===== src/rtl/ti_pkg.sv =====
// Shared types and helpers for the masked S-box serial front/back end.
package ti_pkg;

  typedef enum logic [1:0] {
    LOAD  = 2'd0,
    WAIT  = 2'd1,
    DRAIN = 2'd2
  } state_t;

  localparam int W_DEF        = 8;
  localparam int NSHARES_DEF  = 3;
  localparam int NRAND_DEF    = 2;
  localparam int CORE_LAT_DEF = 2;

  // MSB bit position of slot k in a bus of nslots words of w bits; slot 0 is the top word.
  function automatic int slot_msb(input int nslots, input int w, input int k);
    return (nslots - k) * w - 1;
  endfunction

endpackage


===== src/rtl/ti_frame_shifter.sv =====
// NTOT-slot frame load register: word k lands in slot k, in_first restarts at slot 0.
module ti_frame_shifter
  import ti_pkg::*;
#(
  parameter int W    = W_DEF,
  parameter int NTOT = NSHARES_DEF + NRAND_DEF
) (
  input  logic              clk,
  input  logic              rst,
  input  logic              wr,
  input  logic              first,
  input  logic [W-1:0]      data,
  output logic [NTOT*W-1:0] frame,
  output logic              done,
  output logic              resync
);

  localparam int IW = $clog2(NTOT + 1);

  logic [IW-1:0] idx;
  logic [IW-1:0] wr_idx;

  always_comb begin
    wr_idx = first ? '0 : idx;
    done   = wr && (wr_idx == IW'(NTOT - 1));
    // Only a restart that abandons already-loaded words is an error.
    resync = wr && first && (idx != '0);
  end

  always_ff @(posedge clk) begin
    if (rst) begin
      idx   <= '0;
      frame <= '0;
    end else if (wr) begin
      idx <= done ? '0 : wr_idx + 1'b1;
      for (int k = 0; k < NTOT; k++) begin
        if (wr_idx == IW'(k)) frame[slot_msb(NTOT, W, k) -: W] <= data;
      end
    end
  end

endmodule


===== src/rtl/ti_sbox_serdes.sv =====
// Serial front/back end for a masked S-box core: load frame, launch, wait, drain shares.
module ti_sbox_serdes
  import ti_pkg::*;
#(
  parameter int W        = W_DEF,
  parameter int NSHARES  = NSHARES_DEF,
  parameter int NRAND    = NRAND_DEF,
  parameter int CORE_LAT = CORE_LAT_DEF
) (
  input  logic                         clk,
  input  logic                         rst,
  input  logic                         in_valid,
  input  logic                         in_first,
  input  logic [W-1:0]                 in_data,
  output logic                         in_ready,
  output logic [(NSHARES+NRAND)*W-1:0] core_din,
  output logic                         core_start,
  input  logic [NSHARES*W-1:0]         core_dout,
  output logic                         out_valid,
  output logic [W-1:0]                 out_data,
  output logic                         out_last,
  input  logic                         out_ready,
  output logic                         frame_err,
  output logic                         busy
);

  localparam int NTOT = NSHARES + NRAND;
  localparam int WCW  = $clog2(CORE_LAT + 1);
  localparam int DCW  = $clog2(NSHARES + 1);

  // Handshakes: a word moves on in_valid && in_ready, a share on out_valid && out_ready;
  // a producer holds valid and data stable until its transfer happens.
  state_t                 state, next_state;
  logic [WCW-1:0]         wait_cnt;
  logic [DCW-1:0]         drain_cnt;
  logic [NSHARES*W-1:0]   out_reg;
  logic                   accept;
  logic                   out_hs;
  logic                   frame_done;
  logic                   resync;
  logic                   lat_hit;

  ti_frame_shifter #(
    .W    (W),
    .NTOT (NTOT)
  ) u_shifter (
    .clk    (clk),
    .rst    (rst),
    .wr     (accept),
    .first  (in_first),
    .data   (in_data),
    .frame  (core_din),
    .done   (frame_done),
    .resync (resync)
  );

  always_comb begin
    in_ready   = (state == LOAD);
    busy       = (state != LOAD);
    out_valid  = (state == DRAIN);
    accept     = in_valid && in_ready;
    out_hs     = out_valid && out_ready;
    lat_hit    = (wait_cnt == WCW'(CORE_LAT));
    core_start = (state == WAIT) && (wait_cnt == '0);
    out_last   = out_valid && (drain_cnt == DCW'(NSHARES - 1));
  end

  always_comb begin
    out_data = '0;
    if (state == DRAIN) begin
      for (int j = 0; j < NSHARES; j++) begin
        if (drain_cnt == DCW'(j)) out_data = out_reg[slot_msb(NSHARES, W, j) -: W];
      end
    end
  end

  always_comb begin
    next_state = state;
    case (state)
      LOAD:    if (frame_done) next_state = WAIT;
      WAIT:    if (lat_hit) next_state = DRAIN;
      DRAIN:   if (out_hs && out_last) next_state = LOAD;
      default: next_state = LOAD;
    endcase
  end

  always_ff @(posedge clk) begin
    if (rst) state <= LOAD;
    else     state <= next_state;
  end

  always_ff @(posedge clk) begin
    if (rst) begin
      wait_cnt  <= '0;
      drain_cnt <= '0;
      out_reg   <= '0;
      frame_err <= 1'b0;
    end else begin
      frame_err <= resync;
      if (state == WAIT) begin
        if (lat_hit) begin
          out_reg  <= core_dout;
          wait_cnt <= '0;
        end else begin
          wait_cnt <= wait_cnt + 1'b1;
        end
      end
      if (out_hs) drain_cnt <= out_last ? '0 : drain_cnt + 1'b1;
    end
  end

endmodule


===== config.mk =====
export PLATFORM = asap7
export DESIGN_NAME = ti_sbox_serdes
export DESIGN_NICKNAME = d
export VERILOG_FILES = /design/src/rtl/ti_pkg.sv /design/src/rtl/ti_frame_shifter.sv /design/src/rtl/ti_sbox_serdes.sv
export SDC_FILE = /design/constraint.sdc
export NUM_CORES = 1
export LEC_CHECK = 0
export BUFFER_PORTS_ARGS = -buffer_cell BUFx2_ASAP7_75t_R
export CORE_UTILIZATION = 50
export CORNER = BC
export CTS_BUF_LIST = BUFx4_ASAP7_75t_R
export CTS_CLUSTER_DIAMETER = 8
export CTS_CLUSTER_SIZE = 28
export DETAILED_ROUTE_END_ITERATION = 8
export PLACE_DENSITY = 0.76
export SLEW_MARGIN = 20
export SYNTH_ARGS = -nofsm -noshare
export SYNTH_HDL_FRONTEND = slang
export SYNTH_SLANG_ARGS = --single-unit

===== constraint.sdc =====
# times in ps, capacitances in fF
create_clock -name clk -period 220 [get_ports clk]
set_input_delay 22 -clock clk [delete_from_list [all_inputs] [get_ports clk]]
set_output_delay 22 -clock clk [all_outputs]
set_load 2 [all_outputs]

==> out/qor.yml, run 1 <==
run_status:
  status: "finished, final reports clean"
synth:
  synthXorXnorAreaFrac: 0.00324
  synth.top_cell.area_share: 0.437
  synthSimpleGateAreaFrac: 0.205
  yosys_warnings: 1
  avgSynthCellArea_um2: 0.130
  syn_inst: 381
  synth_area_um2: 49.4
  yosysUniqueCellTypes: 22
  synthAdderAreaFrac: 0
  synth_compound_gate_area_share: 0.219
  synthArstFlopShare: 0
  ys_ff_latch: 74
  synth_flop_cell: "DFFHQNx1"
  synth_comb_area_leader: "compound AO/OA/AOI/OAI gates"
  synth_top_area_cell: "DFFHQNx1"
  synth_fp_nets: 418
  yosysSeqAreaShare: 0.437
  synthTopCellsByArea: "DFFHQNx1, OA211x2, NAND2x1"
die:
  rows: 36
  start_util: 0.515
  die-width_um: 11.9
  die_y_um: 11.9
  die_area_um2: 143
  coreArea_um2: 96.1
  io_pins: 91
layout:
  diodes: 0
  largest_reg_flops: 40
  final_common_cell: "BUFx2"
  final_cell_mix: "BUFx2, NAND2x1, OA211x2"
  multi_input_area_um2: 21.1
  layout-drive-gt1-share: 0.496
  fill_cells: 485
  finalNetCount: 532
  syn_to_final_growth_pct: 20.2
  regArea_um2: 21.6
drt:
  drt_iter0_markers: 136
  drc: 0
  first_pass_iters: 4
  vias: 3634
  wirelength_um: 945
  wl_per_cell_um: 1.65
  via_per_inst: 6.35
  final_antenna_net_count: 0
global_routing:
  track_usage: 0.0823
  grt_pass1_vias: 3436
  overflow: 0
  grt_pass1_wl_um: 1520
  grt_max_degree: 50
timing:
  slew-limit-headroom: 0.763
  report.final.hold_viol_count: 0
  fin_crit_ps: 214
  fin_ws_ps: 6.03
  setup_viol: 0
  rsz0062_at_grt: "false"
  post-route-period-util: 0.973
  finalClockSkew_ps: 3.03
  max_freq_ghz: 4.67
  slew_viol_final: 0
  tns_ps: 0
  worst_slew_pin_slew_ps: 75.9
  fin_hold_ws_ps: 5.44
clock_network:
  cts_tree: "built"
  clkTransAtPathRegs_ps: 18
  postCtsSetupBuffers: 0
  cts_buffers: 9
  clock_latency_ps: 47
  clockBufferDepth: 2
  h-tree-depth: 3
  root_buffer: "BUFx4"
  cts_sinks: 74
critical_path:
  critPathTopFamily: "buffers and inverters"
  worstSetupEndpointType: "primary output"
  max_stage_delay_ps: 38
  cp.buffers_inverters: 2
  path_max_fanout: 29
  worstPathCellList: "BUFx3 > NAND2x1 > OA211x2 > OA21x2 > BUFx2"
  r2r-end: "u_shifter.idx[2]"
  slowest_stage: "DFFHQNx1"
  crit_arrival_ps: 192
  reg2reg_from: "state[0]"
  cp-start-kind: "register"
  ff2ff_path_depth: 5
  r2r_slack_ps: 35
  crit_type: "register to primary output"
  worstPathRequired_ps: 198
place:
  io_buffers: 90
  place_ws_ps: 26.6
  detailed_place_hpwl_um: 661
  gp_congestion: 0.541
pwr:
  irDropWorstVdd_mv: 5.40
  leakagePower_nw: 37.6
  pwr_density_cell_nw_per_um2: 15500
worst_hold_path:
  hold_depth: 3
  whs_endpoint: "out_reg[21]"
  min_path_type: "input pin to register"
  worstHoldStart: "core_dout[21]"
run:
  maxCapViolations: 0
-- worst reg2reg max path, stage by stage, from the launching register on --
cell and delay, ps:
DFFHQNx1 63, NAND3x2 15, OR5x1 35, BUFx3 25, OA211x2 34, NOR2x1 7
-- synthesized netlist by cell type (all sizes together) (2+ instances only) --
cell and instances:
AND2 3, AND4 2, OR3 3, OA21 14, AOI21 4, OA211 74, OR5 5, DFFHQN 74
BUF 33, NAND2 75, NOR2 5, OR4 3, INV 68, AND3 14
-- worst max path at each step --
stage	slack (ps)	cells past startpoint	to	startpoint
after global routing	0.4	4	out_data[3]	drain_cnt[1]
after CTS	5	4	out_last	state[1]
after floorplan	47	6	u_shifter.frame[6]	u_shifter.idx[1]
after detailed placement	27	5	u_shifter.idx[2]	state[1]
after global placement	29	5	u_shifter.idx[2]	state[1]
final	6	5	out_data[5]	drain_cnt[0]
-- cell type report --
class                   instances  area share
multi-input cells             206       0.355
well taps                      72      0.0353
clock buffers                   9      0.0155
flip-flops and latches         74       0.363
repair buffers                136       0.171
clock inverters                 7     0.00908
inverters                      68      0.0503
-- where the power goes --
part | total [mW] | switching (mW) | leakage (nW) | internal (mW)
Clock | 0.307 | 0.193 | 1.06 | 0.115
Combinational | 0.0905 | 0.0417 | 24.3 | 0.0488
Sequential | 0.523 | 0.00749 | 12.2 | 0.516
-- cells by family after synthesis --
logic type,Yosys count
buffers and inverters,101
and+or+nand+nor,111
DFF,74
xor gates and xnor gates,1
AOI/OAI and AO/OA,94
-- metal layers --
metal,track usage,vias to the layer above,wire length (um)
M7,0,-,0
M6,0,0,0
M5,0.0319,0,49
M4,0.0290,52,86
M3,0.162,203,435
M2,0.181,1894,374
M1,-,1485,-
-- metrics by stage --
step | instances | total power, mW | utilization | instance area (um^2)
after detailed placement | 519 | 0.619 | 0.575 | 55.2
final | 572 | 0.921 | 0.619 | 59.4
after CTS | 572 | 0.925 | 0.619 | 59.4
after global placement | 519 | 0.619 | 0.575 | 55.2
after floorplan | 381 | 0.591 | - | 49.4
after global routing | 572 | 0.942 | 0.619 | 59.4
-- what timing repair did --
action / CTS / global route
resized for setup: 1 / 1
endpoints found under the setup margin: 8 / 9
hold endpoints to repair: 52 / 0
hold buffers: 37 / 0
gates cloned: 0 / 0
Note: power is estimated with default switching activity, not from simulation.
==> run 2: changes to the inputs <==
--- a/config.mk
+++ b/config.mk
@@ -12,8 +12,11 @@
 export CTS_CLUSTER_DIAMETER = 8
 export CTS_CLUSTER_SIZE = 28
 export DETAILED_ROUTE_END_ITERATION = 8
-export PLACE_DENSITY = 0.76
+export MAX_ROUTING_LAYER = M5
+export PLACE_DENSITY = 0.79
 export SLEW_MARGIN = 20
 export SYNTH_ARGS = -nofsm -noshare
 export SYNTH_HDL_FRONTEND = slang
+export SYNTH_HIERARCHICAL = 1
+export SYNTH_MINIMUM_KEEP_SIZE = 0
 export SYNTH_SLANG_ARGS = --single-unit
==> constraint.sdc (replaced) <==
# times in ps, capacitances in fF
create_clock -name clk -period 180 [get_ports clk]
set_input_delay 18 -clock clk [delete_from_list [all_inputs] [get_ports clk]]
set_output_delay 18 -clock clk [all_outputs]
set_load 2 [all_outputs]
==> run 2 against run 1 <==
Effect of this change:
- the flow now finishes with violations (setup timing)
- utilization is 5.4 points higher
- combinational power increased by 44%
- largest cell class unchanged
- synthesized area decreased by 2.3%
- global-route usage rose by 3.4 points
- critical path type unchanged
==> out/qor.yml, run 2 <==
synth:
  synth_fp_nets: 404
  synth_most_common_cell: "DFFHQNx1"
  synth_area_um2: 48.3
  yosysUniqueCellTypes: 26
  synth_top_area_cell: "DFFHQNx1"
  synth_commonest_cells: "DFFHQNx1, OA211x2, INVx1"
  avgSynthCellArea_um2: 0.132
  synthArstFlopShare: 0
  ys_ff_latch: 74
  synthTopCellsByArea: "DFFHQNx1, OA211x2, NAND2x1"
  syn_inst: 367
  yosys_warnings: 33
  yosysSeqAreaShare: 0.447
  synth_flop_cell: "DFFHQNx1"
  synth.top_cell.area_share: 0.447
critical_path:
  crit_arrival_ps: 184
  worstSetupEndpointType: "primary output"
  path_max_fanout: 8
  worstPathRequired_ps: 162
  cp-start-kind: "register"
  ff2ff_path_depth: 6
  crit_type: "register to primary output"
layout:
  layout-drive-gt1-share: 0.567
  syn_to_final_growth_pct: 32.4
  fill_cells: 440
  final_cell_mix: "BUFx2, DFFHQNx1, OA211x2"
  largest_reg_flops: 40
  finalNetCount: 570
  final_common_cell: "BUFx2"
  diodes: 0
place:
  io_buffers: 90
  gp_congestion: 0.571
  place_ws_ps: -0.705
  detailed_place_hpwl_um: 719
timing:
  setup_viol: 32
  finalClockSkew_ps: 2.37
  fin_ws_ps: -21.8
  rsz0062_at_grt: "true"
  fin_crit_ps: 202
  post-route-period-util: 1.12
  slew_viol_final: 0
  slew-limit-headroom: 0.849
  max_freq_ghz: 4.95
  tns_ps: -287
  report.final.hold_viol_count: 0
  worst_slew_pin_slew_ps: 48.2
drt:
  final_antenna_net_count: 0
  vias: 3867
  drc: 0
  first_pass_iters: 4
  wl_per_cell_um: 1.81
  drt_iter0_markers: 116
  via_per_inst: 6.34
  wirelength_um: 1100
pwr:
  irDropWorstVdd_mv: 5.65
  total_power_mw: 1.15
  leakagePower_nw: 45.3
  pwr_density_cell_nw_per_um2: 18000
run_status:
  status: "complete, but fails checks"
  violations: "setup timing"
die:
  start_util: 0.508
  rows: 36
  coreArea_um2: 95.0
  io_pins: 91
  die_y_um: 11.8
  die-width_um: 11.8
  die_area_um2: 140
clock_network:
  clockBufferDepth: 2
  clock_latency_ps: 47
  clkTransAtPathRegs_ps: 18
  cts_tree: "built"
  cts_buffers: 9
  cts_sinks: 74
  root_buffer: "BUFx4"
  h-tree-depth: 3
global_routing:
  overflow: 0
  grt_max_degree: 26
  grt_pass1_wl_um: 1630
  grt_pass1_vias: 3589
  track_usage: 0.116
run:
  maxCapViolations: 0
worst_hold_path:
  min_path_type: "input pin to register"
  hold_depth: 3
-- run 2: where the power goes --
part	switching, mW	internal, mW	total [mW]	leakage (nW)
sequential	0.00942	0.632	0.641	12.3
combinational	0.0584	0.0719	0.130	32.0
clock	0.237	0.140	0.377	1.06
-- run 2: worst max-delay path, cell delays in order (launching register included) --
cell,delay [ps]
DFFHQNx1,41
BUFx3,17
INVx3,5
AND2x4,13
AND3x4,21
AO32x1,24
BUFx3,15
-- run 2: path summary, 6_finish.rpt --
check	from	endpoint	slack, ps
worst min-delay path	core_dout[17]	out_reg[17]	2
worst min register to register	out_reg[11]	out_reg[11]	48
worst max-delay path	state[1]	out_data[0]	-22
worst max register to register	state[0]	out_reg[21]	-7
-- run 2: area by class of cell --
| class | instances | area, um^2 | share of cell area |
|---|---|---|---|
| Sequential cell | 74 | 21.6 | 0.338 |
| Timing Repair Buffer | 183 | 14.9 | 0.233 |
| Inverter | 64 | 2.93 | 0.0458 |
| Clock buffer | 9 | 0.919 | 0.0144 |
| Multi-Input combinational cell | 201 | 21.0 | 0.328 |
| Tap cell | 72 | 2.10 | 0.0328 |
| Clock inverter | 7 | 0.539 | 0.00844 |
-- run 2: logic make-up (layout without fill, tap and decap cells) --
group	count (synthesis)	after routing	share of synthesized area
compound gates	94	94	0.224
xor+xnor	1	1	0.00332
buf+inv	93	263	0.130
flops	74	74	0.447
simple gates	105	106	0.196
-- run 2: routing by layer --
layer	track usage	wire length (um)	vias up
M6	-	0	0
M3	0.175	544	239
M4	0.0343	102	54
M7	-	0	-
M2	0.197	412	2015
M5	0.0313	42	0
M1	-	-	1559
-- run 2: what timing repair did --
action	in CTS	in global routing
pin swaps	10	6
setup endpoints to repair	11	68
hold buffers	34	19
gates resized for setup	23	15
cloned	0	6
endpoints found under the hold margin	59	19
setup buffers	8	4
-- run 2: stage by stage --
step | std cells | cell area (um^2) | hold WS, ps | utilization
after floorplan | 367 | 48.4 | 14.3 | -
after global placement | 525 | 56.2 | 40.4 | 0.592
after detailed placement | 525 | 56.2 | 40.6 | 0.592
after CTS | 583 | 61.5 | 0.559 | 0.648
after global routing | 610 | 63.9 | 0.151 | 0.673
final | 610 | 63.9 | 2.14 | 0.673
==> run 3: changes to the inputs <==
==> constraint.sdc (replaced) <==
# times in ps, capacitances in fF
create_clock -name clk -period 185 [get_ports clk]
set_input_delay 18.5 -clock clk [delete_from_list [all_inputs] [get_ports clk]]
set_output_delay 18.5 -clock clk [all_outputs]
set_load 2 [all_outputs]
==> run 3 against run 2 <==
Effect of this change:
- the run still ends with setup timing unresolved
- cell count down 4.6%
- via count down 6.5%
- setup slack better by 2.4 ps
- sequential cell count unchanged
- combinational power down 8%
- design area down 4.5%
- non-clock buffer count down 27
- power down 3.1%
- first-iteration DRC count down 4.3%
- die area unchanged
- critical path type unchanged
- critical endpoint is now out_data[5]
==> out/qor.yml, run 3 (synthesis gave the netlist of run 2 again) <==
worst_hold_path:
  whs_endpoint: "out_reg[6]"
  worstHoldStart: "core_dout[6]"
  min_path_type: "input pin to register"
  hold_depth: 3
clock_network:
  clkTransAtPathRegs_ps: 19
  clock_latency_ps: 47
  root_buffer: "BUFx4"
  cts_buffers: 9
  clockBufferDepth: 2
  cts_tree: "built"
  h-tree-depth: 3
  cts_sinks: 74
drt:
  wirelength_um: 994
  wl_per_cell_um: 1.71
  first_pass_iters: 3
  vias: 3617
  final_antenna_net_count: 0
  drc: 0
  drt_iter0_markers: 111
  via_per_inst: 6.21
critical_path:
  crit_type: "register to primary output"
  ff2ff_path_depth: 6
  crit_arrival_ps: 186
  slowest_stage: "DFFHQNx1"
  cp.buffers_inverters: 3
  worstPathCellList: "BUFx3 > INVx3 > AND2x4 > AND3x4 > AO32x1 > BUFx3"
  cp-start-kind: "register"
  worstSetupEndpointType: "primary output"
  critPathTopFamily: "flip-flops"
  worst_path_most_repeated_cell: "BUFx3"
  r2r-end: "out_reg[22]"
  reg2reg_from: "state[0]"
  r2r_slack_ps: 3
  max_stage_delay_ps: 41
  path_max_fanout: 8
  worstPathRequired_ps: 167
timing:
  rsz0062_at_grt: "true"
  finalClockSkew_ps: 2.56
  max_freq_ghz: 4.89
  worst_slew_pin_slew_ps: 87.4
  post-route-period-util: 1.10
  setup_viol: 11
  slew-limit-headroom: 0.727
  slew_viol_final: 0
  report.final.hold_viol_count: 0
  fin_crit_ps: 204
  fin_ws_ps: -19.4
  fin_hold_ws_ps: 1.69
layout:
  finalNetCount: 542
  final_cell_mix: "BUFx2, DFFHQNx1, OA211x2"
  diodes: 0
  fill_cells: 451
  syn_to_final_growth_pct: 26.4
  largest_reg_flops: 40
  layout-drive-gt1-share: 0.541
  final_common_cell: "BUFx2"
place:
  detailed_place_hpwl_um: 690
  io_buffers: 90
  gp_congestion: 0.575
pwr:
  irDropWorstVdd_mv: 8.13
  total_power_mw: 1.11
  leakagePower_nw: 41.3
  pwr_density_cell_nw_per_um2: 18200
global_routing:
  track_usage: 0.113
  grt_pass1_vias: 3429
  overflow: 0
  grt_max_degree: 30
  grt_pass1_wl_um: 1540
run_status:
  status: "complete, but fails checks"
  violations: "setup timing"
die:
  rows: 36
  coreArea_um2: 95.0
  die_y_um: 11.8
  start_util: 0.508
  die-width_um: 11.8
  die_area_um2: 140
  io_pins: 91
run:
  maxCapViolations: 0
-- run 3: changes by cell type in the layout (fill, tap and decap cells not counted), sizes merged --
cell,delta
BUF,-27
OR4,-1
-- run 3: worst max-delay path by stage --
stage                         from             endpoint  slack, ps  depth (start not counted)
final                     state[1]          out_data[5]        -19                          6
after global routing      state[1]          out_data[1]        -26                          6
after CTS                 state[1]          out_data[4]        -20                          6
after detailed placement  state[0]   u_shifter/frame[6]         -4                          5
after global placement    state[0]   u_shifter/frame[6]       -0.6                          5
after floorplan           state[1]  u_shifter/frame[13]        -13                          9
-- run 3: where the power goes --
group	switching (mW)	total [mW]	internal, mW
Sequential	0.00892	0.623	0.615
Combinational	0.0547	0.120	0.0655
Clock	0.233	0.370	0.137
Total	0.297	1.11	0.817
-- run 3: layer usage --
| metal | wire, um | track usage | vias up |
|---|---|---|---|
| M1 | - | - | 1500 |
| M4 | 104 | 0.0395 | 50 |
| M7 | 0 | - | - |
| M2 | 370 | 0.182 | 1851 |
| M3 | 466 | 0.170 | 216 |
| M5 | 52 | 0.0337 | 0 |
| M6 | 0 | - | 0 |
-- run 3: worst register-to-register path, stage by stage, from the launching register on --
cell	delay, ps
DFFHQNx2	46
BUFx6f	16
BUFx3	16
OR4x1	32
BUFx10	24
NAND2x1	20
OA211x2	20
-- run 3: repair_timing --
item / CTS / global route
setup endpoints to repair: 18 / 19
pin swaps: 8 / 3
hold buffers: 36 / 8
hold endpoints to repair: 59 / 8
setup buffers: 2 / 1
gates resized for setup: 18 / 3
-- run 3: per-stage QoR --
stage                     TNS (ps)  worst slack (ps)  std cells  instance area (um^2)  utilization
after floorplan               -163             -12.6        367                  48.4            -
after global placement       -4.47            -0.623        519                  55.6        0.585
after detailed placement     -26.5             -3.87        519                  55.6        0.585
after CTS                     -176             -19.6        573                  60.3        0.634
after global routing          -256             -25.6        582                  61.0        0.643
final                         -175             -19.4        582                  61.0        0.643
-- run 3: area by class of cell --
| class | instances | area [um^2] | area share |
|---|---|---|---|
| sequential | 74 | 21.6 | 0.354 |
| multi-input combinational | 200 | 20.7 | 0.340 |
| timing repair buffer | 156 | 12.3 | 0.201 |
| inverter | 64 | 2.89 | 0.0473 |
| tap | 72 | 2.10 | 0.0344 |
| clock buffer | 9 | 0.919 | 0.0150 |
| clock inverter | 7 | 0.539 | 0.00884 |
